[src/rtl/ram32_dp_fifo_pkg.sv]
// Shared types and helpers for the 32-deep dual-port RAM FIFO.
// Provides the address/pointer widths, depth, pointer type and pointer increment.
package ram32_dp_fifo_pkg;

  localparam int unsigned FIFO_ADDR_W = 5;
  localparam int unsigned FIFO_DEPTH  = 32;
  localparam int unsigned PTR_W       = FIFO_ADDR_W + 1;

  // 5-bit RAM address plus one wrap bit
  typedef logic [PTR_W-1:0] ptr_t;

  // Advance a pointer; address 31 rolls to 0 and the wrap bit toggles naturally
  function automatic ptr_t ptr_inc(input ptr_t p);
    return ptr_t'(p + PTR_W'(1));
  endfunction

endpackage

[src/rtl/dpram32_slice.sv]
// 32x1 dual-port distributed RAM slice.
// Ports:
//   CLK    - rising-edge write clock
//   i_we   - write enable
//   i_wa   - write address
//   i_d    - write data bit
//   i_ra   - independent read address
//   o_q_c  - asynchronous read data (combinational)
module dpram32_slice
  import ram32_dp_fifo_pkg::*;
(
  input  logic                   CLK,
  input  logic                   i_we,
  input  logic [FIFO_ADDR_W-1:0] i_wa,
  input  logic                   i_d,
  input  logic [FIFO_ADDR_W-1:0] i_ra,
  output logic                   o_q_c
);

  // Storage is intentionally not reset
  logic [FIFO_DEPTH-1:0] r_mem;

  // Synchronous write port
  always_ff @(posedge CLK) begin
    if (i_we) begin
      r_mem[i_wa] <= i_d;
    end
  end

  // Asynchronous read port
  assign o_q_c = r_mem[i_ra];

endmodule

[src/rtl/ram32_dp_fifo.sv]
// 32-deep synchronous FIFO built from WIDTH dual-port distributed RAM slices.
// Ports:
//   CLK       - rising-edge clock
//   RST       - asynchronous active-high reset
//   I         - write data
//   WE        - write request, accepted when FULL=0
//   RE        - read request, accepted when EMPTY=0
//   O         - registered read data, holds when no read is accepted
//   O_VALID   - one-cycle pulse when O carries newly popped data
//   FULL      - 32 entries stored
//   EMPTY     - no entries stored
//   COUNT     - occupancy 0..32
//   OVERFLOW  - sticky, WE seen while FULL
//   UNDERFLOW - sticky, RE seen while EMPTY
module ram32_dp_fifo
  import ram32_dp_fifo_pkg::*;
#(
  parameter int unsigned WIDTH = 8,
  parameter              LOC   = "UNPLACED"
) (
  input  logic             CLK,
  input  logic             RST,
  input  logic [WIDTH-1:0] I,
  input  logic             WE,
  input  logic             RE,
  output logic [WIDTH-1:0] O,
  output logic             O_VALID,
  output logic             FULL,
  output logic             EMPTY,
  output logic [PTR_W-1:0] COUNT,
  output logic             OVERFLOW,
  output logic             UNDERFLOW
);

  // Placement attribute has no functional effect
  logic w_unused_loc;
  assign w_unused_loc = ^LOC;

  ptr_t             r_wr_ptr;
  ptr_t             r_rd_ptr;
  logic [WIDTH-1:0] r_o;
  logic             r_o_valid;
  logic             r_full;
  logic             r_empty;
  logic [PTR_W-1:0] r_count;
  logic             r_overflow;
  logic             r_underflow;

  logic             w_wr_acc;
  logic             w_rd_acc;
  ptr_t             w_wr_ptr_nxt;
  ptr_t             w_rd_ptr_nxt;
  logic             w_full_nxt;
  logic             w_empty_nxt;
  logic [PTR_W-1:0] w_count_nxt;
  logic [WIDTH-1:0] w_rd_data;

  // Accept decisions use the registered flags, so a full FIFO rejects a write
  // even when a read frees a slot on the same edge (and vice versa for empty).
  always_comb begin
    w_wr_acc     = WE & ~r_full;
    w_rd_acc     = RE & ~r_empty;
    w_wr_ptr_nxt = w_wr_acc ? ptr_inc(r_wr_ptr) : r_wr_ptr;
    w_rd_ptr_nxt = w_rd_acc ? ptr_inc(r_rd_ptr) : r_rd_ptr;
    w_empty_nxt  = (w_wr_ptr_nxt == w_rd_ptr_nxt);
    w_full_nxt   = (w_wr_ptr_nxt[FIFO_ADDR_W-1:0] == w_rd_ptr_nxt[FIFO_ADDR_W-1:0]) &&
                   (w_wr_ptr_nxt[FIFO_ADDR_W] != w_rd_ptr_nxt[FIFO_ADDR_W]);
    w_count_nxt  = PTR_W'(w_wr_ptr_nxt - w_rd_ptr_nxt);
  end

  // One RAM slice per data bit
  for (genvar g = 0; g < int'(WIDTH); g++) begin : g_bit
    dpram32_slice u_slice (
      .CLK   (CLK),
      .i_we  (w_wr_acc),
      .i_wa  (r_wr_ptr[FIFO_ADDR_W-1:0]),
      .i_d   (I[g]),
      .i_ra  (r_rd_ptr[FIFO_ADDR_W-1:0]),
      .o_q_c (w_rd_data[g])
    );
  end

  // Pointers, flags and output register
  always_ff @(posedge CLK or posedge RST) begin
    if (RST) begin
      r_wr_ptr    <= '0;
      r_rd_ptr    <= '0;
      r_o         <= '0;
      r_o_valid   <= 1'b0;
      r_full      <= 1'b0;
      r_empty     <= 1'b1;
      r_count     <= '0;
      r_overflow  <= 1'b0;
      r_underflow <= 1'b0;
    end else begin
      r_wr_ptr    <= w_wr_ptr_nxt;
      r_rd_ptr    <= w_rd_ptr_nxt;
      r_o_valid   <= w_rd_acc;
      r_full      <= w_full_nxt;
      r_empty     <= w_empty_nxt;
      r_count     <= w_count_nxt;
      r_overflow  <= r_overflow | (WE & r_full);
      r_underflow <= r_underflow | (RE & r_empty);
      if (w_rd_acc) begin
        r_o <= w_rd_data;
      end
    end
  end

  assign O         = r_o;
  assign O_VALID   = r_o_valid;
  assign FULL      = r_full;
  assign EMPTY     = r_empty;
  assign COUNT     = r_count;
  assign OVERFLOW  = r_overflow;
  assign UNDERFLOW = r_underflow;

endmodule
[config.mk]
export PLATFORM = ihp-sg13g2
export DESIGN_NAME = ram32_dp_fifo
export DESIGN_NICKNAME = d
export VERILOG_FILES = /design/src/rtl/ram32_dp_fifo_pkg.sv /design/src/rtl/dpram32_slice.sv /design/src/rtl/ram32_dp_fifo.sv
export SDC_FILE = /design/constraint.sdc
export NUM_CORES = 1
export LEC_CHECK = 0
export ABC_AREA = 1
export BUFFER_PORTS_ARGS = -buffer_cell sg13g2_buf_2
export CAP_MARGIN = 5
export CORE_ASPECT_RATIO = 1.25
export CORE_MARGIN = 17
export CORE_UTILIZATION = 35
export DETAILED_ROUTE_END_ITERATION = 8
export HOLD_SLACK_MARGIN = 0.03
export SETUP_SLACK_MARGIN = 0.5
export SYNTH_ARGS = -nofsm -noshare
export SYNTH_HDL_FRONTEND = slang
export SYNTH_HIERARCHICAL = 1
export SYNTH_SLANG_ARGS = --single-unit
[constraint.sdc]
create_clock -name CLK -period 2.13 [get_ports CLK]
set_input_delay 0.5325 -clock CLK [delete_from_list [all_inputs] [get_ports CLK]]
set_output_delay 0.5325 -clock CLK [all_outputs]
set_load 0.1 [all_outputs]
# Word level (Yosys, flattened, before mapping)
# Index checks and enable logic that the tools add are counted.
[totals]
inputBits = 12
elab_cells = 64
reg_bits = 287
latchBits = 0
mem_count = 0
ram_bits = 0
romBits = 0
[op_classes]
add_sub_neg = 3
n_shift = 0
div_mod_pow = 0
n_reduce_logical = 2
order_cmp = 3
eq_ne = 3
mul = 0
muxes = 28
bitwise = 8
[op_table]
columns = ["cell", "n"]
rows = [
  ["bitwise mux 32 bit", 8],
  ["binary-select mux 1 bit (select 5 bit)", 8],
  ["adder 6 x 1 -> 6 bit (second input constant)", 2],
  ["< comparator 5 x 6 -> 1 bit (second input constant)", 2],
  ["2-to-1 mux 6 bit", 2],
  ["2-to-1 mux 1 bit", 9],
  ["== test 6 bit", 1],
  ["subtractor 6 bit", 1],
  ["demux 1 bit (select 5 bit)", 1],
  ["== test 5 bit", 1],
  ["greater-or-equal comparator 5 x 1 -> 1 bit (second input constant)", 1],
  ["AND 1 bit", 4],
  ["logical AND 1 bit", 2],
  ["NOT 1 bit", 2],
  ["bitwise OR 1 bit", 2],
  ["!= test 1 bit", 1],
]

# Logic depth before layout (Yosys ltp)
# Gate-level depths: netlist (run 1).
[depth]
word_depth = 5
depth_mapped = 14

# Modules after synthesis
# The synthesis (run 1) kept the hierarchy.
[modules_own_cells]
columns = ["mod", "cells_each", "seq_area_each_um2", "n_inst", "area_per_inst_um2"]
rows = [
  ["dpram32_slice at g_bit[0].u_slice ...", 236, 1567.6, 7, 3343.9],
  ["dpram32_slice at g_bit[7].u_slice", 236, 1567.6, 1, 3311.3],
  ["ram32_dp_fifo", 115, 1518.7, 1, 2384.1],
]

# Worst setup path before layout (run 1)
# No wires, ideal clock.
[synth_path]
path_kind = "input to register"
from = "input WE"
to = "register r_count[5] (netlist: COUNT[5])"
setup_slack_ns = 0.356
stages = 11
t_required_ns = 2.012
path_buffers = 0
setup_ns = 0.118
arrival_ns = 1.656
path_cell_list = "inv_4 > nor2_2 > nand4_1 > xnor2_1 > xnor2_1 > nand2_1 > nand2_2 > nand2_1 > nand2_1 > nand2_1 > nand2_1"
[synth_between]
elab_chain_len = 3
[synth_rtl]
columns = ["element", "line_no", "source"]
rows = [
  ["start: declaration", "ram32_dp_fifo.sv:24", "input logic WE,"],
  ["AND 1 bit", "ram32_dp_fifo.sv:61", "w_wr_acc = WE & ~r_full;"],
  ["net w_wr_acc", "ram32_dp_fifo.sv:49", "logic w_wr_acc;"],
  ["2-to-1 mux 6 bit", "ram32_dp_fifo.sv:63", "w_wr_ptr_nxt = w_wr_acc ? ptr_inc(r_wr_ptr) : r_wr_ptr;"],
  ["net w_wr_ptr_nxt[3]", "ram32_dp_fifo.sv:51", "ptr_t w_wr_ptr_nxt;"],
  ["subtractor 6 bit", "ram32_dp_fifo.sv:68", "w_count_nxt = PTR_W'(w_wr_ptr_nxt - w_rd_ptr_nxt);"],
  ["net w_count_nxt[5]", "ram32_dp_fifo.sv:55", "logic [PTR_W-1:0] w_count_nxt;"],
  ["end signal: assignment", "ram32_dp_fifo.sv:101", "r_count <= w_count_nxt;"],
  ["end: declaration", "ram32_dp_fifo.sv:45", "logic [PTR_W-1:0] r_count;"],
]
# The timed path passes the listed nets, and every way through them passes these cells.
# A chain may end at the register's enable or synchronous reset.

# Worst setup path in the final report (run 1)
[layout_path]
from = "input RE"
to = "register r_count[5] (netlist: COUNT[5])"
[layout_between]
elab_chain_len = 3
[layout_rtl]
columns = ["element", "line_no", "source"]
rows = [
  ["start: declaration", "ram32_dp_fifo.sv:25", "input logic RE,"],
  ["AND 1 bit", "ram32_dp_fifo.sv:62", "w_rd_acc = RE & ~r_empty;"],
  ["2-to-1 mux 6 bit", "ram32_dp_fifo.sv:64", "w_rd_ptr_nxt = w_rd_acc ? ptr_inc(r_rd_ptr) : r_rd_ptr;"],
  ["subtractor 6 bit", "ram32_dp_fifo.sv:68", ""],
  ["net w_count_nxt[5]", "ram32_dp_fifo.sv:55", ""],
]
# The timed path passes the listed nets, and every way through them passes these cells.

==> results summary, run 1 <==
The initial core utilization is between 30% and 40%. TritonCTS built the clock tree. The maximum clock frequency is about 610 MHz. The largest total area in the synthesized netlist belongs to dfrbpq_1. The maximum fanout along the worst path came out at 6. The synthesized instance count is between 2000 and 2500. The worst-case headroom to the max-slew limit came out at about 83%. The count of final hold-check violations came out at 0.

Among all flip-flop cells after synthesis, the most frequent one is dfrbpq_1. Across every metal layer, demand over resource in global routing totals approximately 7%. The startpoint of the worst setup timing path is RE.

The number of max-fanout violations in the final report came out at 0. The clock network latency to the later pin of the worst-skew pair came out at about 270 ps. In this run the clock root is driven by a buf_16. For this run, design rule violations remaining after detail routing come to 0.

The share of synthesized area occupied by flip-flops and latches came out at around half. The pin slew with the least headroom to its limit came out at about 440 ps. The XOR/XNOR share of the synthesized area is less than 1%. The kind of start point of the critical path is an input port. The initial detailed-routing violation count is approximately 690. The number of optimization iterations in the first detailed-route pass came out at 5. The number of ports placed on the die boundary is 31. Summing the areas of all compound-gate instances in the mapped netlist gives under 10% of the synthesized area. The worst hold path belongs to the class reg -> reg. The final global-route overflow total came out at 0. Setup repair after global routing could not meet its margin everywhere. The count of buffers added on input and output ports is 30. For the worst setup path, the data required time is ~2300 ps. The worst path uses about 77% of the clock period.

The final hold slack came out at between 200 and 300 ps. Entering global routing, the biggest net connects 9 pins. The arrival time of the worst setup path is 1780 ps. The initial antenna violation count came out at 0. The reported leakage power is about 3100 nW. The final critical-path required period came out at between 1500 and 2000 ps. The startpoint of the most critical hold path is OVERFLOW$_DFF_PP0_. The total wire length after detailed routing came out at 54.5 mm. The global placer's final weighted congestion is roughly 0.46. The first-pass GRT wire length came out at between 80 and 90 mm. The average wire length per cell after detail routing is between 20 and 25 µm.

The share of the synthesized area in the top cell type is slightly below 50%. Ranked by instance count, the synthesized netlist is headed by 734 x nand2_1, 287 x dfrbpq_1, 257 x o21ai_1. For this run, the number of Yosys warnings is 11. Row generation in the floorplan step produced 84 rows. The critical path is of the in -> reg type. The net count of the finished layout is between 2000 and 2500. Ranked by total cell area, the synthesized netlist is headed by dfrbpq_1 48%, nand2_1 18%, o21ai_1 8.0%.

The final standard cell utilization of the core came out at around two fifths. The number of distinct library cells after synthesis is 31. The count of nets left with antenna violations once routing finished came out at 0. The via count of the first global-routing pass is between 10000 and 15000. The minimum setup slack in the final design is between 400 and 500 ps.

Across the VDD grid, the largest voltage drop is 31.6 mV. Detailed routing inserted a total of between 10000 and 15000 vias. The clock net in this run drives a total of between 200 and 300 sinks.

The H-tree depth is 3. The cell area that synthesis handed to floorplanning was a little under 30000 µm². The kind of end point of the critical path is a flip-flop. The reported max-cap violation count came out at 0. Across the routed clock network, the largest skew measured is around 6.4 ps. Of the total synthesized cell area, the portion taken by AND, OR, NAND and NOR gates is 33.3%.

The startpoint identified for the worst register-to-register timing path is EMPTY$_DFF_PP1_. The cts-stage hold buffer count is 0. The chip height came out at between 300 and 400 µm. The number of tap cells inserted came out at 0. Cells with a size suffix above 1 make up 10.2% of the layout.

Multiplexer cells account for 0.499% of the synthesized area. The placed wire-length estimate after detailed placement came out at between 40 and 50 mm. The number of synthesized register bits is between 200 and 300. The floorplan step defined a die boundary enclosing roughly 100000 µm².

The width of the die came out at approximately 300 µm. The clock edge transition at the registers on the reported setup and hold paths came out at around 20 ps. By area, the combinational part of the netlist is dominated by simple AND/OR/NAND/NOR gates. 0 antenna diodes ended up in the layout. The total negative slack for setup checks is 0 ps. The power per unit of standard cell area is 725 nW/µm².

In this run the standard cell core region covers roughly 82000 µm². Among all cell types in the netlist, the one instantiated most often is nand2_1. The deepest clock path buffer count came out at 3. Setup violations remaining at the end of the flow were counted as 0. The run finished with clean final reports. Each instance of the synthesized netlist takes up on average ~15 µm². The signed area change from the synthesized netlist to the final layout is 16.0%. The total clock buffers created by CTS is between 40 and 50.

The number of slew-limit violations in the final report is 0. Before CTS, the worst setup slack after placement is between 200 and 250 ps. Using the TritonRoute via totals, the vias-per-cell ratio works out to approximately 5.6.
## layout by cell type (no fill, tap or decap), drive strengths merged
| cell type | synthesis | final |
|---|---|---|
| and2 | 16 | 16 |
| tiehi | 8 | 256 |
| nor2b | 12 | 12 |
| nand3b | 29 | 29 |
| dfrbpq | 287 | 287 |
| buf | 49 | 246 |
| o21ai | 257 | 257 |
| inv | 175 | 176 |
| xnor2 | 11 | 11 |
| nor2 | 43 | 43 |
| nor3 | 96 | 96 |
| a21oi | 25 | 25 |
| a21o | 2 | 2 |
| nand3 | 146 | 146 |
| nand4 | 1 | 1 |
| mux2 | 8 | 8 |
| nand2b | 90 | 90 |
| nand2 | 742 | 742 |
| xor2 | 6 | 6 |
## worst paths after layout
kind,end,slack (ps),cells past startpoint
max reg2reg,COUNT[5]$_DFF_PP0_,560,14
min in group asynchronous,COUNT[2]$_DFF_PP0_,670,2
max,COUNT[5]$_DFF_PP0_,500,15
min,OVERFLOW$_DFF_PP0_,280,1
max in group asynchronous,OVERFLOW$_DFF_PP0_,1100,3
min reg2reg,OVERFLOW$_DFF_PP0_,280,1
## registers in the layout (all words and copies together), names as in the netlist
register,count
COUNT,6
EMPTY,1
FULL,1
O,8
OVERFLOW,1
O_VALID,1
UNDERFLOW,1
g_bit.u_slice/r_mem,256
r_rd_ptr,6
r_wr_ptr,6
## power breakdown
| part | switching [mW] | internal [mW] | total (mW) |
|---|---|---|---|
| Clock | 1.67 | 3.35 | 5.02 |
| Sequential | 0.864 | 10.4 | 11.3 |
| Combinational | 5.21 | 2.95 | 8.16 |
| Total | 7.75 | 16.7 | 24.5 |
## stage by stage
step | instances | area (µm²) | power [mW]
6_report | 2449 | 33800 | 24.5
4_1_cts | 2433 | 33500 | 24.4
3_5_place_dp | 2381 | 31300 | 19.3
5_1_grt | 2449 | 33800 | 25.9
3_3_place_gp | 2381 | 31300 | 19.2
2_1_floorplan | 2251 | 30900 | 17.6
## cell type report
type	count	area (µm²)
Clock inverter	1	5.44
Fill cell	5133	47900
Clock buffer	49	2220
Timing Repair Buffer	197	1630
Tie cell	256	1860
Inverter	175	1140
Sequential cell	287	14100
Multi-Input combinational cell	1484	12800
## layer usage
metal	global-route usage (%)	wire length, µm
Metal2	16.8	29400
Metal3	11.0	23800
Metal4	0.0327	1290
Metal5	0	0
## logic make-up (layout without fill, tap and decap cells)
group	count (synthesis)	in the layout
xor+xnor	17	17
buf+inv	224	422
flops	287	287
compound gates	284	284
mux	8	8
simple gates	1175	1175
other cells	8	256
## critical path: stages
cell     delay, ps
buf_2           80
nand2_1        190
nor2_1          90
nand2_1         80
nand2_1         80
nor2_1          60
o21ai_1        160
nand2_1         90
nand2_1         70
nand2_1         70
nand2_2         50
nand2_1         70
nand2_1         50
nand2_1         50
nand2_1         40
## timing repair
item,in CTS,in global routing
resized for setup,2,19
setup buffers,2,16
pin swaps,2,7
setup endpoints to repair,3,71
(Power assumes the default switching activity.)
==> run 2: changes to the inputs <==
Clock period 2.13 ns to 1.4 ns, I/O delays scaled along.
==> run 2 against run 1 <==
Setup slack worse by 460 ps. Hold slack worse by 27 ps. Clock power up 51%. Clock-buffer cell count unchanged. Highest routed layer unchanged. Non-clock buffer count up 141. Final cell count up 5.8%. Die area unchanged.
==> results summary, run 2 (synthesis results as in run 1) <==
Static timing analysis puts the maximum clock frequency at between 700 and 800 MHz. The kind of start point of the critical path is an input port (unchanged). The most frequent standard cell in the layout excluding fill and tap cells is nand2_1 (unchanged). The initial core utilization is 35.6% (unchanged). The initial antenna violation count came to 0 (unchanged).

The clock network latency to the later pin of the worst-skew pair is 270 ps (about the same). The initial detailed-routing violation count is 736 (was 692). The final critical-path required period came out at 1370 ps. The number of max-fanout violations in the final report came out at 0 (unchanged). The launch point of the worst reg-to-reg path is r_rd_ptr[0]$_DFF_PP0_ (was EMPTY$_DFF_PP1_).

The number of diodes is 0 (unchanged). The count of final hold-check violations is 0 (unchanged). The total clock buffers created by CTS is 45 (unchanged). The reported leakage power came to 2930 nW (was 3140 nW).

The number of ports placed on the die boundary is 31 (unchanged). The number of slew-limit violations in the final report came out at 0 (unchanged). The minimum setup slack in the final design is 33.4 ps (was 497 ps).

The count of final setup violators came out at 0 (unchanged). The final global-route overflow total is 0 (unchanged). The area of the placeable core is 81700 µm² (unchanged). The first-pass GRT wire length is 90.8 mm (was 87.0 mm). The number of fillers in the final layout came to 4749 (was 5133). The depth of the worst register-to-register path is 8 (was 14). The power per unit of standard cell area came out at 1100 nW/µm² (was 725 nW/µm²). The final-stage net count came out at 2599 (was 2458). The number of tap cells inserted is 0 (unchanged).

The post-place instance area came out at 32800 µm² (was 31300 µm²). The startpoint of the most critical hold path is I[6] (was OVERFLOW$_DFF_PP0_). The deepest clock path buffer count came out at 3 (unchanged). The number of optimization iterations in the first detailed-route pass came out at 5 (unchanged). The width of the die came to 292 µm (unchanged). The final worst clock skew came out at 7.36 ps (was 6.42 ps).

The pin slew with the least headroom to its limit came to 339 ps (was 436 ps). The remaining number of nets flagged by the antenna check after routing is 0 (unchanged). The number of vias in the routed layout came out at 14400 (was 13700). The largest net degree at the start of global routing came out at 9 (unchanged). The startpoint of the worst setup timing path is WE (was RE). The register with the most flip-flops is g_bit.u_slice/r_mem (unchanged). The setup slack at placement is -129 ps (was 208 ps). The total wire length after detailed routing was 58.1 mm (was 54.5 mm).

The number of buffers added on ports is 30 (unchanged). The worst ir drop on vdd came out at 32.7 mV (was 31.6 mV). The final standard cell utilization of the core is 48.2% (was 41.3%). The H-tree depth came out at 3 (unchanged).

The reported max-cap violation count was 0 (unchanged). The die area came out at 104000 µm² (unchanged). The average wire length per cell after detail routing was 22.5 µm (was 22.2 µm).

In the finished design, the share of the clock period the worst path needs comes to a little over nine tenths. The total routing resource utilization after global routing was 7.21% (was 6.81%). The arrival time of the worst setup path came out at 1520 ps (was 1780 ps).

The maximum fanout along the worst path came out at 3 (was 6). The total negative slack for setup checks was 0 ps (unchanged). The category of the most critical setup path is in -> reg (unchanged). Setup repair after global routing missed its margin: yes (unchanged). The kind of path behind the tightest hold check is in -> reg (was reg -> reg). The detail-routed via count per cell came out at 5.55 (was 5.61). The cts-stage hold buffer count came out at 0 (unchanged). The cell chosen for the clock root is buf_16 (unchanged). The endpoint of the most critical register-to-register path is EMPTY$_DFF_PP1_ (was COUNT[5]$_DFF_PP0_). The TritonCTS clock tree was built (unchanged). The number of flip-flops in the largest register is 256 (unchanged). The number of remaining DRC errors is 0 (unchanged). Run status: finished, final reports clean (unchanged).

The share of layout cells above drive strength 1 came out at 29.7% (was 10.2%). The clock edge transition at the registers on the reported setup and hold paths is 20 ps (about the same). The chip height is 356 µm (unchanged). The worst-case headroom to the max-slew limit is 86.5% (was 82.6%).

Commonest cells after routing, fill and taps aside: 443 x nand2_1, 299 x nand2_2, 261 x dfrbpq_1 (was 733 x nand2_1, 284 x dfrbpq_1, 257 x o21ai_1). The data required time of the worst path was 1550 ps (was 2280 ps). The minimum setup slack among reg-to-reg paths is 50 ps (was 560 ps). The capture point of the critical path is EMPTY$_DFF_PP1_ (was COUNT[5]$_DFF_PP0_). The placed wire-length estimate after detailed placement came out at 40.5 mm (about the same). The CTS sink count was 287 (unchanged). The global placer's final weighted congestion is 0.467 (was 0.458). The via count of the first global-routing pass came out at 14200 (was 13700). The signed area change from the synthesized netlist to the final layout is 35.3% (was 16.0%). The number of rows in the core area came to 84 (unchanged). The kind of end point of the critical path was a flip-flop (unchanged). The post-layout instance area is 39400 µm² (was 33800 µm²).
run 2: report_power, final:
part | total [mW] | internal, mW | switching [mW]
registers | 17.3 | 16.0 | 1.32
clock network | 7.58 | 5.09 | 2.49
logic | 18.3 | 8.66 | 9.65
run 2: area by class of cell:
cell class	count	area (µm²)	share of cell area, %
Multi-Input combinational cell	1484	14300	36.3
Sequential cell	287	14100	35.8
Timing Repair Buffer	338	5580	14.2
Clock buffer	49	2220	5.64
Tie cell	256	1860	4.72
Inverter	175	1320	3.35
Clock inverter	1	5.44	0.0138
run 2: critical path: stages:
cell	delay, ps
buf_2	90
buf_1	100
nand3_1	130
xnor2_1	170
nand2_1	80
buf_1	90
nor2b_2	110
nand2b_1	70
nor2b_1	70
nand3_1	140
nand2b_1	120
run 2: worst min path at each step:
stage	to	cells after the start	slack, ps
global placement	g_bit[4].u_slice/r_mem[29]$_DFFE_PP_	2	270
detailed placement	g_bit[3].u_slice/r_mem[19]$_DFFE_PP_	2	280
CTS	g_bit[6].u_slice/r_mem[13]$_DFFE_PP_	3	200
finish	g_bit[6].u_slice/r_mem[13]$_DFFE_PP_	3	260
global route	g_bit[6].u_slice/r_mem[13]$_DFFE_PP_	3	200
floorplan	g_bit[0].u_slice/r_mem[4]$_DFFE_PP_	2	270
run 2: routing by layer:
layer	wire length, µm	up-vias	track usage, %
Metal1	-	7619	-
Metal2	32400	6472	18.6
Metal3	23800	288	10.8
Metal4	1980	0	0.123
Metal5	0	-	0
run 2: metrics by stage:
step / hold slack (ps) / power, mW / cells
5_1_grt: 198 / 45.4 / 2590
4_1_cts: 201 / 41.9 / 2551
3_5_place_dp: 279 / 30.9 / 2457
2_1_floorplan: 266 / 26.7 / 2251
3_3_place_gp: 275 / 30.6 / 2457
6_report: 256 / 43.2 / 2590
run 2: timing repair:
action | 4_1_cts | 5_1_grt
pin swaps | 118 | 136
setup endpoints to repair | 297 | 297
setup buffers | 44 | 39
resized for setup | 486 | 145
